File: config.mk
export PLATFORM = asap7
export DESIGN_NAME = dht11_uart_reporter
export DESIGN_NICKNAME = d
export VERILOG_FILES = /design/src/rtl/dht11_uart_reporter.sv
export SDC_FILE = /design/constraint.sdc
export NUM_CORES = 1
export LEC_CHECK = 0
export ABC_AREA = 1
export BUFFER_PORTS_ARGS = -buffer_cell BUFx2_ASAP7_75t_R
export CORE_MARGIN = 1
export CORE_UTILIZATION = 25
export CORNER = TC
export DETAILED_ROUTE_END_ITERATION = 10
export SLEW_MARGIN = 20
export SYNTH_ARGS = -nofsm -noshare
export SYNTH_HDL_FRONTEND = slang
export SYNTH_SLANG_ARGS = --single-unit
File: constraint.sdc
# times in ps, capacitances in fF
create_clock -name clk -period 827 [get_ports clk]
set_input_delay 165.4 -clock clk [delete_from_list [all_inputs] [get_ports clk]]
set_output_delay 165.4 -clock clk [all_outputs]
set_load 10 [all_outputs]
File: src/rtl/dht11_uart_reporter.sv
// dht11_uart_reporter: turns each DHT11 measurement into an ASCII frame
// ("RH:hhh T:ttt" or "ERR" plus line ending) and streams it byte by byte
// into a UART transmitter over a tx_start/tx_busy handshake.
`timescale 1ns/1ps
module dht11_uart_reporter #(
  parameter int unsigned CRLF = 1
) (
  input  logic       clk,
  input  logic       rst,
  input  logic       data_done,
  input  logic [7:0] rh_data,
  input  logic [7:0] t_data,
  input  logic       dht11_valid,
  input  logic       tx_busy,
  output logic       tx_start,
  output logic [7:0] tx_data,
  output logic       busy,
  output logic [7:0] frame_cnt,
  output logic [7:0] ovr_cnt
);

  localparam logic [2:0] S_IDLE    = 3'd0;
  localparam logic [2:0] S_LOAD    = 3'd1;
  localparam logic [2:0] S_REQ     = 3'd2;
  localparam logic [2:0] S_WAIT_HI = 3'd3;
  localparam logic [2:0] S_WAIT_LO = 3'd4;
  localparam logic [2:0] S_DONE    = 3'd5;

  localparam logic [7:0] EOL = (CRLF != 0) ? 8'h0D : 8'h0A;

  logic [2:0]  state_q, state_d;
  logic [7:0]  act_rh_q, act_rh_d, act_t_q, act_t_d;
  logic        act_v_q, act_v_d;
  logic        pend_full_q, pend_full_d;
  logic [7:0]  pend_rh_q, pend_rh_d, pend_t_q, pend_t_d;
  logic        pend_v_q, pend_v_d;
  logic [3:0]  idx_q, idx_d, last_q, last_d;
  logic        fv_q, fv_d;
  logic [23:0] dig_q, dig_d;
  logic [7:0]  tx_data_q, tx_data_d;
  logic [7:0]  frame_cnt_q, frame_cnt_d, ovr_cnt_q, ovr_cnt_d;
  logic        take_pend, cap_direct;

  // Exact 0..255 -> three BCD digits {hundreds, tens, ones}
  function automatic logic [11:0] to_bcd(input logic [7:0] v);
    logic [7:0] r;
    logic [3:0] h;
    if (v >= 8'd200) begin
      h = 4'd2; r = v - 8'd200;
    end else if (v >= 8'd100) begin
      h = 4'd1; r = v - 8'd100;
    end else begin
      h = 4'd0; r = v;
    end
    return {h, 4'(r / 8'd10), 4'(r % 8'd10)};
  endfunction

  // Frame byte at position idx; dig = {h2,h1,h0,t2,t1,t0}
  function automatic logic [7:0] frame_byte(input logic v, input logic [3:0] idx,
                                            input logic [23:0] dig);
    logic [7:0] b;
    b = 8'h0A;
    if (v) begin
      case (idx)
        4'd0:  b = 8'h52;
        4'd1:  b = 8'h48;
        4'd2:  b = 8'h3A;
        4'd3:  b = {4'h3, dig[23:20]};
        4'd4:  b = {4'h3, dig[19:16]};
        4'd5:  b = {4'h3, dig[15:12]};
        4'd6:  b = 8'h20;
        4'd7:  b = 8'h54;
        4'd8:  b = 8'h3A;
        4'd9:  b = {4'h3, dig[11:8]};
        4'd10: b = {4'h3, dig[7:4]};
        4'd11: b = {4'h3, dig[3:0]};
        4'd12: b = EOL;
        default: b = 8'h0A;
      endcase
    end else begin
      case (idx)
        4'd0:    b = 8'h45;
        4'd1:    b = 8'h52;
        4'd2:    b = 8'h52;
        4'd3:    b = EOL;
        default: b = 8'h0A;
      endcase
    end
    return b;
  endfunction

  // Capture/pending bookkeeping and frame sequencing
  always_comb begin
    state_d     = state_q;
    act_rh_d    = act_rh_q;
    act_t_d     = act_t_q;
    act_v_d     = act_v_q;
    pend_full_d = pend_full_q;
    pend_rh_d   = pend_rh_q;
    pend_t_d    = pend_t_q;
    pend_v_d    = pend_v_q;
    idx_d       = idx_q;
    last_d      = last_q;
    fv_d        = fv_q;
    dig_d       = dig_q;
    tx_data_d   = tx_data_q;
    frame_cnt_d = frame_cnt_q;
    ovr_cnt_d   = ovr_cnt_q;
    tx_start    = 1'b0;

    // Pending slot frees whenever IDLE/DONE promotes it; a capture in that
    // same cycle refills it without counting as an overwrite.
    take_pend  = pend_full_q && (state_q == S_IDLE || state_q == S_DONE);
    cap_direct = data_done && (state_q == S_IDLE) && !pend_full_q;

    if (take_pend) begin
      pend_full_d = 1'b0;
      act_rh_d    = pend_rh_q;
      act_t_d     = pend_t_q;
      act_v_d     = pend_v_q;
    end else if (cap_direct) begin
      act_rh_d = rh_data;
      act_t_d  = t_data;
      act_v_d  = dht11_valid;
    end
    if (data_done && !cap_direct) begin
      pend_full_d = 1'b1;
      pend_rh_d   = rh_data;
      pend_t_d    = t_data;
      pend_v_d    = dht11_valid;
      if (pend_full_q && !take_pend) ovr_cnt_d = ovr_cnt_q + 8'd1;
    end

    case (state_q)
      S_IDLE: if (take_pend || data_done) state_d = S_LOAD;
      S_LOAD: begin
        dig_d     = {to_bcd(act_rh_q), to_bcd(act_t_q)};
        fv_d      = act_v_q;
        idx_d     = 4'd0;
        last_d    = act_v_q ? ((CRLF != 0) ? 4'd13 : 4'd12)
                            : ((CRLF != 0) ? 4'd4  : 4'd3);
        tx_data_d = frame_byte(act_v_q, 4'd0, dig_d);
        state_d   = S_REQ;
      end
      S_REQ: begin
        if (!tx_busy) begin
          tx_start = rst;
          state_d  = S_WAIT_HI;
        end
      end
      S_WAIT_HI: if (tx_busy) state_d = S_WAIT_LO;
      S_WAIT_LO: begin
        if (!tx_busy) begin
          if (idx_q == last_q) begin
            state_d = S_DONE;
          end else begin
            idx_d     = idx_q + 4'd1;
            tx_data_d = frame_byte(fv_q, idx_q + 4'd1, dig_q);
            state_d   = S_REQ;
          end
        end
      end
      S_DONE: begin
        frame_cnt_d = frame_cnt_q + 8'd1;
        state_d     = pend_full_q ? S_LOAD : S_IDLE;
      end
      default: state_d = S_IDLE;
    endcase
  end

  // State registers with synchronous active-low reset
  always_ff @(posedge clk) begin
    if (!rst) begin
      state_q     <= S_IDLE;
      act_rh_q    <= '0;
      act_t_q     <= '0;
      act_v_q     <= 1'b0;
      pend_full_q <= 1'b0;
      pend_rh_q   <= '0;
      pend_t_q    <= '0;
      pend_v_q    <= 1'b0;
      idx_q       <= '0;
      last_q      <= '0;
      fv_q        <= 1'b0;
      dig_q       <= '0;
      tx_data_q   <= '0;
      frame_cnt_q <= '0;
      ovr_cnt_q   <= '0;
    end else begin
      state_q     <= state_d;
      act_rh_q    <= act_rh_d;
      act_t_q     <= act_t_d;
      act_v_q     <= act_v_d;
      pend_full_q <= pend_full_d;
      pend_rh_q   <= pend_rh_d;
      pend_t_q    <= pend_t_d;
      pend_v_q    <= pend_v_d;
      idx_q       <= idx_d;
      last_q      <= last_d;
      fv_q        <= fv_d;
      dig_q       <= dig_d;
      tx_data_q   <= tx_data_d;
      frame_cnt_q <= frame_cnt_d;
      ovr_cnt_q   <= ovr_cnt_d;
    end
  end

  assign tx_data   = tx_data_q;
  assign busy      = (state_q != S_IDLE);
  assign frame_cnt = frame_cnt_q;
  assign ovr_cnt   = ovr_cnt_q;

endmodule

File: asap7_excerpts/config.mk
# Some lines of asap7/config.mk
# A value set with ?= is a default, which the design's own settings replace.
export DONT_USE_CELLS          = *x1p*_ASAP7* *xp*_ASAP7*
export DONT_USE_CELLS          += SDF* ICG*
export IO_PLACER_H             ?= M4
export IO_PLACER_V             ?= M5
export MIN_ROUTING_LAYER       ?= M2
export MIN_CLK_ROUTING_LAYER   ?= M4
export MAX_ROUTING_LAYER       ?= M7
File: asap7_excerpts/tech.lef
# Some lines of asap7/lef/asap7_tech_1x_201209.lef
LAYER M1
  TYPE ROUTING ;
  DIRECTION VERTICAL ;
  PITCH 0.036 ;
  WIDTH 0.018 ;
END M1
LAYER M2
  TYPE ROUTING ;
  DIRECTION HORIZONTAL ;
  WIDTH 0.018 ;
  PITCH 0.045 0.036 ;
END M2
LAYER M3
  TYPE ROUTING ;
  DIRECTION VERTICAL ;
  PITCH 0.036 ;
  WIDTH 0.018 ;
END M3
LAYER M4
  TYPE ROUTING ;
  DIRECTION HORIZONTAL ;
  PITCH 0.048 ;
  WIDTH 0.024 ;
END M4
LAYER M5
  TYPE ROUTING ;
  DIRECTION VERTICAL ;
  PITCH 0.048 ;
  WIDTH 0.024 ;
END M5
LAYER M6
  TYPE ROUTING ;
  DIRECTION HORIZONTAL ;
  PITCH 0.064 ;
  WIDTH 0.032 ;
END M6
LAYER M7
  TYPE ROUTING ;
  DIRECTION VERTICAL ;
  PITCH 0.064 ;
  WIDTH 0.032 ;
  TYPE ROUTING ;
  DIRECTION VERTICAL ;
END M7
# Some lines of asap7/lef/asap7sc7p5t_28_R_1x_220121a.lef
SITE asap7sc7p5t
  CLASS CORE ;
  SIZE 0.054 BY 0.270 ;
END asap7sc7p5t
File: asap7_excerpts/setRC.tcl
# Some lines of asap7/setRC.tcl
# kohm/um and fF/um, for estimates until the routed wires are extracted.
set_layer_rc -layer M2 -resistance 4.62311E-02 -capacitance 1.84542E-01
set_layer_rc -layer M3 -resistance 3.63251E-02 -capacitance 1.53955E-01
set_layer_rc -layer M4 -resistance 2.03083E-02 -capacitance 1.89434E-01
set_layer_rc -layer M5 -resistance 1.93005E-02 -capacitance 1.71593E-01
set_layer_rc -layer M6 -resistance 1.18619E-02 -capacitance 1.76146E-01
set_layer_rc -layer M7 -resistance 1.25311E-02 -capacitance 1.47030E-01
set_wire_rc -signal -resistance 3.23151E-02 -capacitance 1.73323E-01
set_wire_rc -clock -resistance 5.13971E-02 -capacitance 1.44549E-01
File: asap7_excerpts/cells.lib
/* An excerpt, not the whole library; the values are those that the flow read. Cells: for some kinds
   of gate, the type with the most instances after synthesis of the first run. Some cells of the
   worst setup path after layout of the first run are included. Some of that path's arcs have their
   delay table, with only the index points near the path's slews and loads. Of an arc's conditions,
   only those that set its delay on the path are kept. Further tables are examples, with their first
   few index points only. Units and nominal conditions, the same in each file, are given once. Other
   cells, attributes and tables are omitted. */
/* asap7/lib/NLDM/asap7sc7p5t_AO_RVT_TT_nldm_211120.lib.gz */
library (asap7sc7p5t_AO_RVT_TT_nldm_211120) {
  delay_model : table_lookup;
  capacitive_load_unit (1,ff);
  leakage_power_unit : "1pW";
  time_unit : "1ps";
  voltage_unit : "1V";
  nom_temperature : 25;
  nom_voltage : 0.7;
  operating_conditions (PVT_0P7V_25C) {
    process : 1;
    temperature : 25;
    voltage : 0.7;
  }
  lu_table_template (delay_template_7x7_x1) {
    variable_1 : input_net_transition;
    variable_2 : total_output_net_capacitance;
  }
  cell (AOI21x1_ASAP7_75t_R) {
    area : 0.11664;
    leakage_power () {
      value : 126.959;
    }
    pin (Y) {
      direction : output;
      function : "(!A1 * !B) + (!A2 * !B)";
      timing () {
        related_pin : "A2";
        timing_sense : negative_unate;
        timing_type : combinational;
        cell_rise (delay_template_7x7_x1) {
          index_1 ("5, 10, 20, 40, 80");
          index_2 ("0.36, 0.72, 1.44, 2.88, 5.76");
          values ( \
            "8.81627, 10.2534, 13.0825, 18.6841, 29.846", \
            "10.205, 11.6247, 14.4887, 20.0967, 31.2791", \
            "12.4691, 14.1163, 17.1697, 22.8172, 33.9947", \
            "15.6743, 17.6764, 21.3561, 27.8388, 39.3208", \
            "20.0445, 22.7222, 27.3163, 35.4464, 48.9634" \
          );
        }
      }
    }
    pin (A1) {
      direction : input;
      capacitance : 1.11252;
    }
    pin (A2) {
      direction : input;
      capacitance : 0.963289;
    }
    pin (B) {
      direction : input;
      capacitance : 1.13437;
    }
  }
}
/* asap7/lib/NLDM/asap7sc7p5t_INVBUF_RVT_TT_nldm_220122.lib.gz */
library (asap7sc7p5t_INVBUF_RVT_TT_nldm_211120) {
  lu_table_template (delay_template_7x7_x1) {
    variable_1 : input_net_transition;
    variable_2 : total_output_net_capacitance;
  }
  cell (INVx1_ASAP7_75t_R) {
    area : 0.04374;
    leakage_power () {
      value : 51.1588;
    }
    pin (Y) {
      direction : output;
      function : "!A";
    }
    pin (A) {
      direction : input;
      capacitance : 0.619928;
    }
  }
  cell (INVx2_ASAP7_75t_R) {
    area : 0.05832;
    pin (Y) {
      direction : output;
      function : "!A";
      timing () {
        related_pin : "A";
        timing_sense : negative_unate;
        timing_type : combinational;
        cell_fall (delay_template_7x7_x1) {
          index_1 ("20, 40, 80");
          index_2 ("1.44, 2.88");
          values ( \
            "9.59509, 12.9774", \
            "12.5998, 17.2747", \
            "16.4394, 22.9061" \
          );
        }
      }
    }
    pin (A) {
      direction : input;
      capacitance : 1.19281;
    }
  }
}
/* asap7/lib/NLDM/asap7sc7p5t_OA_RVT_TT_nldm_211120.lib.gz */
library (asap7sc7p5t_OA_RVT_TT_nldm_211120) {
  lu_table_template (delay_template_7x7_x1) {
    variable_1 : input_net_transition;
    variable_2 : total_output_net_capacitance;
  }
  cell (OAI21x1_ASAP7_75t_R) {
    area : 0.11664;
    pin (Y) {
      direction : output;
      function : "(!A1 * !A2) + (!B)";
      timing () {
        related_pin : "A2";
        timing_sense : negative_unate;
        timing_type : combinational;
        cell_rise (delay_template_7x7_x1) {
          index_1 ("10, 20, 40, 80");
          index_2 ("1.44, 2.88, 5.76, 11.52");
          values ( \
            "14.5349, 20.1832, 31.3675, 53.6559", \
            "17.2087, 22.8561, 34.0502, 56.3046", \
            "21.4119, 27.9083, 39.3948, 61.8334", \
            "27.3503, 35.5232, 49.1045, 72.5953" \
          );
        }
      }
    }
    pin (A1) {
      direction : input;
      capacitance : 1.1124;
    }
    pin (A2) {
      direction : input;
      capacitance : 0.952497;
    }
    pin (B) {
      direction : input;
      capacitance : 1.25069;
    }
  }
}
/* asap7/lib/NLDM/asap7sc7p5t_SEQ_RVT_TT_nldm_220123.lib */
library (asap7sc7p5t_SEQ_RVT_TT_nldm_220123) {
  lu_table_template (delay_template_7x7) {
    variable_1 : input_net_transition;
    variable_2 : total_output_net_capacitance;
  }
  power_lut_template (passive_power_template_7x1) {
    variable_1 : input_transition_time;
  }
  cell (DFFHQNx1_ASAP7_75t_R) {
    area : 0.2916;
    leakage_power () {
      value : 229.737;
    }
    pin (QN) {
      direction : output;
      function : "IQN";
      timing () {
        related_pin : "CLK";
        timing_sense : non_unate;
        timing_type : rising_edge;
        cell_rise (delay_template_7x7) {
          index_1 ("10, 20, 40");
          index_2 ("11.52, 23.04");
          values ( \
            "98.3684, 144.016", \
            "101.628, 147.28", \
            "107.046, 152.682" \
          );
        }
      }
    }
    pin (CLK) {
      direction : input;
      capacitance : 0.474736;
      internal_power () {
        when : "(!D * !QN)";
        fall_power (passive_power_template_7x1) {
          index_1 ("5, 10");
          values ( \
            "0.573837, 0.570405" \
          );
        }
      }
    }
    pin (D) {
      direction : input;
      capacitance : 0.558822;
    }
    ff (IQN,IQNN) {
      clocked_on : "CLK";
      next_state : "!D";
    }
  }
}
/* asap7/lib/NLDM/asap7sc7p5t_SIMPLE_RVT_TT_nldm_211120.lib.gz */
library (asap7sc7p5t_SIMPLE_RVT_TT_nldm_211120) {
  lu_table_template (delay_template_7x7_x1) {
    variable_1 : input_net_transition;
    variable_2 : total_output_net_capacitance;
  }
  cell (NAND2x1_ASAP7_75t_R) {
    area : 0.08748;
    leakage_power () {
      value : 91.2355;
    }
    pin (Y) {
      direction : output;
      function : "(!A) + (!B)";
      timing () {
        related_pin : "B";
        timing_sense : negative_unate;
        timing_type : combinational;
        cell_fall (delay_template_7x7_x1) {
          index_1 ("20, 40");
          index_2 ("0.72, 1.44, 2.88, 5.76");
          values ( \
            "10.2158, 13.1088, 17.7457, 25.9856", \
            "12.9037, 16.8992, 23.1671, 32.7547" \
          );
        }
      }
    }
    pin (A) {
      direction : input;
      capacitance : 0.990183;
    }
    pin (B) {
      direction : input;
      capacitance : 0.990331;
    }
  }
  cell (NAND2x2_ASAP7_75t_R) {
    area : 0.1458;
    pin (Y) {
      direction : output;
      function : "(!A) + (!B)";
      timing () {
        related_pin : "B";
        timing_sense : negative_unate;
        timing_type : combinational;
        cell_rise (delay_template_7x7_x1) {
          index_1 ("20, 40, 80");
          index_2 ("2.88, 5.76");
          values ( \
            "16.9193, 22.8014", \
            "22.6464, 30.0821", \
            "30.8978, 40.9095" \
          );
        }
      }
    }
    pin (A) {
      direction : input;
      capacitance : 1.92205;
    }
    pin (B) {
      direction : input;
      capacitance : 2.03952;
    }
  }
  cell (NOR2x1_ASAP7_75t_R) {
    area : 0.08748;
    leakage_power () {
      value : 82.0628;
    }
    pin (Y) {
      direction : output;
      function : "(!A * !B)";
    }
    pin (A) {
      direction : input;
      capacitance : 1.00136;
    }
    pin (B) {
      direction : input;
      capacitance : 1.01718;
    }
  }
  cell (XOR2x1_ASAP7_75t_R) {
    area : 0.17496;
    pin (Y) {
      direction : output;
      function : "(A * !B) + (!A * B)";
      timing () {
        related_pin : "A";
        timing_sense : positive_unate;
        timing_type : combinational;
        when : "!B";
        cell_rise (delay_template_7x7_x1) {
          index_1 ("20, 40");
          index_2 ("1.44, 2.88, 5.76");
          values ( \
            "25.1742, 31.0449, 42.4606", \
            "29.843, 35.7041, 47.1209" \
          );
        }
      }
    }
    pin (A) {
      direction : input;
      capacitance : 1.519;
    }
    pin (B) {
      direction : input;
      capacitance : 1.52258;
    }
  }
}
# Use of the excerpt's cells after synthesis of the first run
[synth_cell_usage]
columns = ["cell", "n", "total_area_um2"]
rows = [
  ["DFFHQNx1", 87, 25.369],
  ["INVx1", 85, 3.718],
  ["NAND2x1", 80, 6.998],
  ["NOR2x1", 55, 4.811],
  ["AOI21x1", 50, 5.832],
  ["OAI21x1", 32, 3.732],
  ["INVx2", 8, 0.467],
  ["NAND2x2", 7, 1.021],
  ["XOR2x1", 1, 0.175],
  ["types not in the excerpt (30)", 286, 31.332],
  ["total", 691, 83.456],
]

# Cell delays on the worst setup path of the routed design of the first run
# With extracted wires. A load is pins plus wire; the timer also models wire resistance, so a delay can differ from the table's value at that load.
[layout_path_start]
kind = "reg2reg"
launch_clk_at_ps = 66.2
[layout_path_arcs]
columns = ["cell", "pins", "edge_in_out", "wire_delay_in_ps", "input_slew_ps", "fanout", "output_load_fF", "arc_delay_ps"]
rows = [
  ["DFFHQNx1", "CLK->QN", "rise->rise", 0.0, 26.3, 10, 11.59, 103.2],
  ["NAND2x2", "B->Y", "rise->fall", 0.8, 113.9, 7, 7.54, 38.1],
  ["OAI21x1", "A2->Y", "fall->rise", 0.7, 50.4, 7, 8.58, 52.7],
  ["OAI21x1", "B->Y", "rise->fall", 0.6, 86.3, 2, 3.16, 34.9],
  ["NAND2x2", "B->Y", "fall->rise", 0.2, 40.8, 3, 4.36, 26.6],
  ["INVx2", "A->Y", "rise->fall", 0.1, 32.5, 1, 1.12, 10.5],
  ["OAI21x1", "A2->Y", "fall->rise", 0.1, 11.0, 2, 2.67, 19.6],
  ["NAND2x2", "A->Y", "rise->fall", 0.2, 35.9, 4, 4.15, 17.6],
  ["AOI21x1", "A2->Y", "fall->rise", 0.3, 21.4, 2, 3.10, 24.0],
  ["XOR2x1", "A->Y", "rise->rise", 0.2, 34.9, 2, 2.11, 31.3],
  ["NAND2x1", "B->Y", "rise->fall", 0.2, 28.4, 2, 1.75, 15.8],
  ["AOI21x1", "A2->Y", "fall->rise", 0.1, 18.8, 2, 2.27, 20.0],
  ["OAI21x1", "A1->Y", "rise->fall", 0.2, 29.1, 5, 4.06, 22.7],
  ["AOI21x1", "A2->Y", "fall->rise", 0.4, 40.1, 1, 1.29, 20.6],
  ["OAI21x1", "B->Y", "rise->fall", 0.1, 48.0, 1, 1.11, 18.9],
  ["AOI21x1", "A2->Y", "fall->rise", 0.1, 20.4, 1, 0.62, 13.7],
]
[layout_path_end]
t_arrival_ps = 540.7
required_ps = 878.1
setup_slack_ps = 337.3

==> results of run 1 <==
[area by class of cell]
class | count | share of cell area, %
Tap cell | 134 | 4.354
Clock buffer | 13 | 1.950
Timing Repair Buffer | 47 | 3.851
Inverter | 94 | 4.760
Clock inverter | 3 | 0.2762
Tie cell | 1 | 0.04874
Sequential cell | 87 | 28.27
Multi-Input combinational cell | 473 | 56.49
[state kept, by name, summed over array words and instances, names as in the netlist]
register / cells
pend_t_q: 8
idx_q: 4
pend_v_q: 1
last_q: 2
act_rh_q: 8
tx_data: 7
ovr_cnt: 8
act_v_q: 1
dig_q: 20
state_q: 3
pend_rh_q: 8
act_t_q: 8
frame_cnt: 8
pend_full_q: 1
[per-stage QoR]
stage | hold WS (ps) | setup slack [ps] | instance area, um^2 | cells
4_1_cts | 53.70 | 334.5 | 89.74 | 852
3_3_place_gp | 53.77 | 342.0 | 87.74 | 836
6_report | 52.99 | 337.3 | 89.74 | 852
5_1_grt | 56.61 | 311.8 | 89.74 | 852
2_1_floorplan | 50.60 | 404.5 | 83.46 | 691
3_5_place_dp | 54.25 | 338.3 | 87.74 | 836
[where the power goes]
group / internal [uW] / switching (uW) / total (uW)
sequential: 195 / 44.9 / 240
clock: 41.8 / 44.6 / 86.4
combinational: 206 / 333 / 538
total: 442 / 422 / 865
[cell usage after synthesis, types with 10 or more instances]
cell / count / area (um^2)
AND2x2: 22 / 1.925
AND3x1: 33 / 2.887
AO21x1: 36 / 3.149
AOI211x1: 21 / 3.674
AOI21x1: 50 / 5.832
BUFx2: 30 / 2.187
DFFHQNx1: 87 / 25.37
INVx1: 85 / 3.718
NAND2x1: 80 / 6.998
NAND3x1: 10 / 1.604
NOR2x1: 55 / 4.811
OA211x2: 39 / 4.549
OA21x2: 33 / 3.368
OAI21x1: 32 / 3.732
OR3x1: 13 / 1.137
[how the worst max path moves through the flow]
stage / slack [ps] / depth (start not counted) / end
after floorplan: 404 / 15 / dig_q[3]
after global placement: 342 / 3 / tx_start
after detailed placement: 338 / 15 / dig_q[2]
after CTS: 335 / 15 / dig_q[3]
after global routing: 312 / 15 / dig_q[3]
final: 337 / 15 / dig_q[3]
[kinds of logic (layout without fill, tap and decap cells)]
kind of cell,count (synthesis),in the layout
DFF,87,87
buffers and inverters,130,157
other,1,1
AOI/OAI and AO/OA,222,222
and+or+nand+nor,240,240
xor gates and xnor gates,11,11
[layout by cell type (no fill, tap or decap), types with 4 or more instances in the layout]
master and count:
INVx2 9, AOI21x1 50, NAND2x1 80, XOR2x2 6
AO21x1 36, AOI211x1 21, INVx1 84, AND2x2 22
BUFx4 9, DFFHQNx1 87, AND5x1 4, OR3x1 13
NAND2x2 7, OR4x1 7, NOR2x1 55, AND3x1 33
OA211x2 39, NAND3x1 10, OA21x2 33, OA22x2 4
OAI21x1 32, BUFx2 46
[worst reg2reg max path: cells and delay by family (launching register included)]
| kind | cells | stage delay, ps |
|---|---|---|
| compound gates | 9 | 230 |
| xor+xnor | 1 | 31 |
| buf+inv | 1 | 11 |
| flops | 1 | 103 |
| simple gates | 4 | 99 |
[metal layers]
layer / GRT usage [%] / vias to the layer above / part of all wire, %
M3: 8.139 / 226 / 43
M7: 0 / - / 0
M1: - / 2370 / -
M4: 1.724 / 28 / 7.6
M5: 1.074 / 0 / 1.6
M2: 12.33 / 3074 / 47
M6: 0 / 0 / 0
==> impl_metrics.toml, run 1 <==
[drt]
drt_iter0_drc = 90
wl_m3_um = 671
wl_m2_um = 732
first_pass_iters = 2
route.detailed.drc = 0
drt_wl_total_um = 1547
ant_nets = 0
vias = 5698
drt-wirelength-per-cell_um = 1.816
vias_per_cell = 6.688
dr_wl_m4_um = 117

[sta]
worst_slew_pin_slew_ps = 218.3
post-route-period-util_pct = 59.21
drv_slew = 0
hold_viol = 0
setup_tns_ps = 0
finalSetupViolations = 0
maxSlewHeadroom_pct = 31.77
clock_skew_ps = 4.848
rsz0062_at_grt = "no"
fmax_mhz = 2042
fin_crit_ps = 489.7

[grt]
grt_usage_pct = 4.741
grt_overflow_total = 0
grt_max_degree = 40
grt_pass1_wl_um = 2542
grt_pass1_vias = 5224

[cts]
clkSlewWorstSetupHoldPaths_ps = 27
clk-insertion-delay-late_ps = 68
ctsResizeCount = 0
clockBufferDepth = 2
cts.sinks = 87
cts_buffers = 9
cts-htree-levels = 3
cts_setup_buffers = 0
root_buffer = "BUFx4"
cts_tree = "done"
cts.hold.buffers_added = 0

[yosys]
synth-simple-area-share_pct = 27.52
synthesis.nets = 712
ys.flop_type = "DFFHQNx1"
synth_compound_area_share_pct = 31.08
seq_area_frac_synth_pct = 30.40
synth_area_um2 = 83.46
synth.avg_cell_area_um2 = 0.1208
synth_xor_area_share_pct = 2.149
synthDistinctLibCells = 39
synth.ff_latch_count = 87
synthCells = 691
async_flop_share_pct = 0
synth_comb_area_leader = "compound AO/OA/AOI/OAI gates"
synth.yosys.warnings = 1
yosys.area_share.adder_pct = 0

[critical_path]
critPathKind = "reg2reg"
cp_cell_sequence = "NAND2x2 > OAI21x1 > OAI21x1 > NAND2x2 > INVx2 > OAI21x1 > NAND2x2 > AOI21x1 > XOR2x1 > NAND2x1 > AOI21x1 > OAI21x1 > AOI21x1 > OAI21x1 > AOI21x1"
worstReg2RegEnd = "dig_q[3]"
r2r_slack_ps = 337
startpoint_type = "register"
critPathTopFamily = "compound AO/OA/AOI/OAI gates"
cp_common_cell = "OAI21x1"
cp.arrival_ps = 541
max_stage_delay_ps = 103
cp_max_fo = 10
required_ps = 878
cp_slowest_cell = "DFFHQNx1"
r2r_start = "act_t_q[4]"
endpoint_kind = "register"
crit_buf_inv = 1
crit_start = "act_t_q[4]"
reg2reg_depth = 15

[placement]
hpwl_um = 1156
place.gp.congestion = 0.5543
portBuffers = 45

[floorplanning]
coreArea_um2 = 329.2
top_level_ports = 47
row_count = 67
initial_core_util_pct = 25.35
chipWidth_um = 20.27
die-area_um2 = 410.9
die_h_um = 20.27

[worst_hold_path]
min_to = "dig_q[0]"
hold_depth = 1
min_path_type = "reg2reg"
min-delay-start = "dig_q[0]"

[flow_run]
drv_cap = 0

[cells_and_area]
utilization_pct = 27.26
insertedDiodeCount = 0
drive_gt1_share_pct = 26.74
area_delta_synth_final_pct = 7.530
fin_nets = 734
fill_cells = 1477
multi_input_area_um2 = 50.69
seqCellArea_um2 = 25.37

[pwr]
leakage_uw = 0.07481
max-vdd-ir-drop_mv = 2.601
powerDensity_nw_per_um2 = 9634
p_total_uw = 864.6

[outcome]
status = "complete, no violations"
(Power assumes the default switching activity.)
==> inputs of run 2 (changes only) <==
- clock period: 827 -> 410 ps (I/O delays scaled with it)
==> run 2 against run 1 <==
Effect of this change:
- the run now ends with negative setup slack unresolved
- first-iteration DRC count up 31%
- critical path type unchanged
- maximum frequency up 18%
- register-to-register slack got worse by 340 ps
- wire length up 2.3%
- sequential power increased by 93%
- critical path depth is the same
- flip-flop and latch count did not move
==> impl_metrics.toml, run 2 (same netlist as run 1, synthesis figures left out) <==
[outcome]
status = "complete, but fails checks"
violations = "negative setup slack"

[sta]
worst_slew_pin_slew_ps = 132.5
post-route-period-util_pct = 101.3
finalSetupViolations = 3
fmax_mhz = 2408
maxSlewHeadroom_pct = 58.58
rsz0062_at_grt = "yes"
clock_skew_ps = 5.238
setup_ws_ps = -5.334
hold_viol = 0
fin_crit_ps = 415.3
drv_slew = 0

[critical_path]
cp_cell_sequence = "BUFx6f > NAND3x1 > BUFx3 > NAND3x1 > NAND2x1 > NAND2x2 > BUFx6f > AO21x1 > AND2x2 > XOR2x1 > NAND2x1 > AND3x2 > AND2x2 > OAI21x1 > AOI21x1"
cp.arrival_ps = 467
critPathKind = "reg2reg"
crit_buf_inv = 3
r2r_slack_ps = -5
endpoint_kind = "register"
startpoint_type = "register"
r2r_start = "act_t_q[3]"
worstReg2RegEnd = "dig_q[3]"
reg2reg_depth = 15
required_ps = 461
cp_max_fo = 5
max_stage_delay_ps = 71
critPathTopFamily = "simple AND/OR/NAND/NOR gates"
cp_slowest_cell = "DFFHQNx1"

[grt]
grt_overflow_total = 0
grt_max_degree = 38
grt_pass1_wl_um = 2604
grt_usage_pct = 4.808
grt_pass1_vias = 5430

[floorplanning]
die-area_um2 = 410.9
chipWidth_um = 20.27
top_level_ports = 47
initial_core_util_pct = 25.35
coreArea_um2 = 329.2
die_h_um = 20.27
row_count = 67

[worst_hold_path]
min_path_type = "in2reg"
min_to = "pend_t_q[4]"
hold_depth = 2
min-delay-start = "t_data[4]"

[cts]
cts_tree = "done"
cts-htree-levels = 3
cts_buffers = 9
root_buffer = "BUFx4"
clk-insertion-delay-late_ps = 67
cts.sinks = 87
cts.hold.buffers_added = 0
clkSlewWorstSetupHoldPaths_ps = 29
clockBufferDepth = 2

[cells_and_area]
utilization_pct = 29.87
final_common_cell = "DFFHQNx1"
largest-register = "dig_q"
largest_reg_flops = 20
layoutNonFillerInstCount = 937
fin_nets = 819
drive_gt1_share_pct = 35.49
layout_common_cells = "DFFHQNx1, INVx1, NAND2x1"
area_delta_synth_final_pct = 17.82
insertedDiodeCount = 0

[pwr]
powerDensity_nw_per_um2 = 19960
max-vdd-ir-drop_mv = 5.321
leakage_uw = 0.09012

[drt]
wl_m3_um = 729
dr_wl_m4_um = 100
ant_nets = 0
drt-wirelength-per-cell_um = 1.689
route.detailed.drc = 0
first_pass_iters = 4
wl_m2_um = 730
drt_iter0_drc = 118
vias = 5958
vias_per_cell = 6.359
drt_wl_total_um = 1583

[placement]
portBuffers = 45
place_inst = 903
place.gp.congestion = 0.5708
hpwl_um = 1229

[flow_run]
drv_cap = 0
## run 2: final cells by class
cell class,count,area [um^2]
clock buffers,12,1.443
clock inverters,4,0.6124
fillers,1511,230.9
inverters,94,4.301
multi-input cells,473,51.15
flip-flops and latches,87,25.37
well taps,134,3.907
tie cells,1,0.04374
repair buffers,132,11.50
## run 2: worst reg2reg max path, stage delays in order, from the launching register on
cell and delay (ps):
DFFHQNx1 71, BUFx6f 29, NAND3x1 19, BUFx3 24, NAND3x1 13, NAND2x1 22
NAND2x2 13, BUFx6f 22, AO21x1 20, AND2x2 24, XOR2x1 29, NAND2x1 22
AND3x2 43, AND2x2 27, OAI21x1 10, AOI21x1 12
## run 2: where the power goes
part	switching, uW	total, uW	leakage (uW)	internal (uW)
sequential	68.7	462	0.0194	393
clock	93.6	164	0.00232	70.5
combinational	745	1340	0.0684	593
## run 2: repair_timing
item | 4_1_cts | 5_1_grt
pin swaps | 12 | 28
cloned | 0 | 0
endpoints found under the setup margin | 6 | 8
resized for setup | 2 | 8
setup buffers | 6 | 13
## run 2: worst max path at each step
stage | from | end | slack (ps) | depth (start not counted)
after global routing | act_t_q[3] | dig_q[3] | -23 | 16
after floorplan | act_t_q[4] | dig_q[3] | -11 | 16
after global placement | act_t_q[6] | dig_q[1] | -0.9 | 15
after CTS | act_t_q[3] | dig_q[3] | -8 | 16
after detailed placement | act_t_q[3] | dig_q[1] | -8 | 16
final | act_t_q[3] | dig_q[3] | -5 | 15
## run 2: per-stage QoR
step | setup TNS (ps) | instance area [um^2] | hold WS [ps] | power [uW] | worst slack, ps
2_1_floorplan | -35.97 | 83.46 | 50.60 | 1512 | -10.74
3_3_place_gp | -2.115 | 93.92 | 54.66 | 1739 | -0.9435
3_5_place_dp | -18.25 | 93.92 | 54.79 | 1746 | -7.553
4_1_cts | -17.86 | 96.72 | 42.28 | 1925 | -7.644
5_1_grt | -92.62 | 98.33 | 39.11 | 2053 | -23.28
6_report | -13.61 | 98.33 | 44.91 | 1963 | -5.334
## run 2: per-layer routing
layer | share of wire, % | global-route usage (%) | vias to the layer above
M4 | 6.3 | 1.439 | 23
M5 | 1.5 | 0.9345 | 0
M1 | - | - | 2537
M7 | 0 | 0 | -
M2 | 46 | 12.33 | 3202
M6 | 0 | 0 | 0
M3 | 46 | 8.762 | 196
==> inputs of run 3 (changes only) <==
- PLACE_DENSITY_LB_ADDON: default -> 0.25
==> run 3 against run 2 <==
Effect of this change:
- the flow now finishes without violations
- hold slack gained 0.054 ps
- clock skew is 1.1 ps lower
- cell count rose by 0.32%
- count of clock-buffer cells in the layout up 4
- total power grew 2.7%
- flip-flop and latch count unchanged
- wire length grew 4.5%
- die area unchanged
- setup slack gained 8.0 ps
- via count about the same
- largest cell class unchanged
==> impl_metrics.toml, run 3 (same netlist as run 1, synthesis figures left out) <==
[outcome]
status = "complete, no violations"

[drt]
vias = 5962
first_pass_iters = 2
ant_nets = 0
vias_per_cell = 6.343
route.detailed.drc = 0
drt_iter0_drc = 111
drt_wl_total_um = 1655
drt-wirelength-per-cell_um = 1.761

[critical_path]
startpoint_type = "register"
cp_cell_sequence = "NAND2x2 > BUFx6f > BUFx6f > NAND3x1 > AOI21x1 > NOR2x2 > NAND3x2 > AOI21x1 > XOR2x1 > NAND2x1 > AOI21x1 > OAI21x1 > AND2x2 > OAI21x1 > AOI21x1"
r2r_start = "act_t_q[3]"
required_ps = 463
endpoint_kind = "register"
max_stage_delay_ps = 73
cp_common_cell = "AOI21x1"
cp_slowest_cell = "DFFHQNx1"
cp.arrival_ps = 460
cp_max_fo = 5
critPathKind = "reg2reg"
r2r_slack_ps = 3
worstReg2RegEnd = "dig_q[3]"
reg2reg_depth = 15

[cells_and_area]
layoutNonFillerInstCount = 940
largest-register = "dig_q"
drive_gt1_share_pct = 36.85
fin_nets = 822
area_delta_synth_final_pct = 18.54
stdcell_area_um2 = 98.93
layout_common_cells = "DFFHQNx1, INVx1, BUFx3"
insertedDiodeCount = 0
largest_reg_flops = 20
final_common_cell = "DFFHQNx1"

[grt]
top_usage_layer = "M2"
grt_usage_pct = 5.123
grt_pass1_vias = 5619
grt_max_degree = 36
grt_util_m2_pct = 12.64
gr-usage-m4_pct = 1.829
grt_overflow_total = 0
use_m3_pct = 9.479
grt_pass1_wl_um = 2733

[cts]
clkSlewWorstSetupHoldPaths_ps = 27
clk-insertion-delay-late_ps = 67
clockBufferDepth = 2
cts_tree = "done"
cts-htree-levels = 3
cts.hold.buffers_added = 0
root_buffer = "BUFx4"
cts.sinks = 87
cts_buffers = 9

[pwr]
p_switching_uw = 911.2
power.internal_uw = 1105
combPwrFrac_pct = 68.0
leakage_uw = 0.09136
clkPwrFrac_pct = 9.2
switching_share_pct = 45.20
max-vdd-ir-drop_mv = 4.538
seqPwrFrac_pct = 22.8
powerDensity_nw_per_um2 = 20380

[worst_hold_path]
min_path_type = "in2reg"
min-delay-start = "rh_data[3]"
min_to = "pend_rh_q[3]"
hold_depth = 2

[sta]
setup_ws_ps = 2.715
rsz0062_at_grt = "yes"
clock_skew_ps = 4.130
fmax_mhz = 2455
finalSetupViolations = 0
hold_viol = 0
drv_slew = 0
post-route-period-util_pct = 99.34
setup_tns_ps = 0
maxSlewHeadroom_pct = 68.26
worst_slew_pin_slew_ps = 101.6
fin_crit_ps = 407.3

[placement]
portBuffers = 45
pre_cts_ws_ps = -6.854
place_inst = 912
placed_cell_area_um2 = 94.89
hpwl_um = 1286
place.gp.congestion = 0.5413

[flow_run]
drv_cap = 0

[floorplanning]
top_level_ports = 47
chipWidth_um = 20.27
row_count = 67
coreArea_um2 = 329.2
die-area_um2 = 410.9
die_h_um = 20.27
initial_core_util_pct = 25.35
[run 3: area by class of cell]
| cell class | instances | area, um^2 |
|---|---|---|
| clock buffer | 16 | 2.143 |
| fill | 1536 | 230.3 |
| inverter | 94 | 4.330 |
| multi-input combinational | 473 | 51.25 |
| sequential | 87 | 25.40 |
| tap | 134 | 3.907 |
| tie | 1 | 0.04374 |
| timing repair buffer | 135 | 11.85 |
[run 3: worst max path at each step]
stage | start | end | slack, ps
floorplan | act_t_q[4] | dig_q[3] | -11
global placement | act_t_q[4] | dig_q[1] | -5
detailed placement | act_t_q[4] | dig_q[1] | -7
CTS | act_t_q[4] | dig_q[3] | -0.9
global route | act_t_q[3] | dig_q[3] | -17
finish | act_t_q[3] | dig_q[3] | 3
[run 3: power by group through the flow]
stage	combinational [uW]	clock (uW)	sequential (uW)
2_1_floorplan	1060	0	455
3_3_place_gp	1320	0	473
3_5_place_dp	1320	0	473
4_1_cts	1360	190	460
5_1_grt	1450	198	466
6_report	1370	186	460
[run 3: layer usage]
| metal | routed length, um | vias to the layer above | share of wire [%] |
|---|---|---|---|
| M7 | 0 | - | 0 |
| M6 | 0 | 0 | 0 |
| M5 | 24 | 0 | 1.5 |
| M4 | 99 | 24 | 6.0 |
| M3 | 756 | 163 | 46 |
| M2 | 775 | 3232 | 47 |
| M1 | - | 2543 | - |
[run 3: repair_timing]
| item | 4_1_cts | 5_1_grt |
|---|---|---|
| pin swaps | 17 | 12 |
| setup buffers | 8 | 4 |
| endpoints found under the setup margin | 6 | 8 |
| resized for setup | 7 | 13 |
[run 3: worst max-delay path: cells and delay by family (launching register included)]
kind / cells / cell delay, ps
buffers and inverters: 2 / 41
xor gates and xnor gates: 1 / 32
and+or+nand+nor: 6 / 132
DFF: 1 / 73
AOI/OAI and AO/OA: 6 / 112
[run 3: through the flow]
step	utilization, %	total power [uW]	hold WS (ps)
after detailed placement	28.82	1792	53.72
after CTS	29.79	2007	41.44
after floorplan	-	1512	50.60
after global routing	30.05	2109	38.04
final	30.05	2016	44.97
after global placement	28.82	1791	53.35
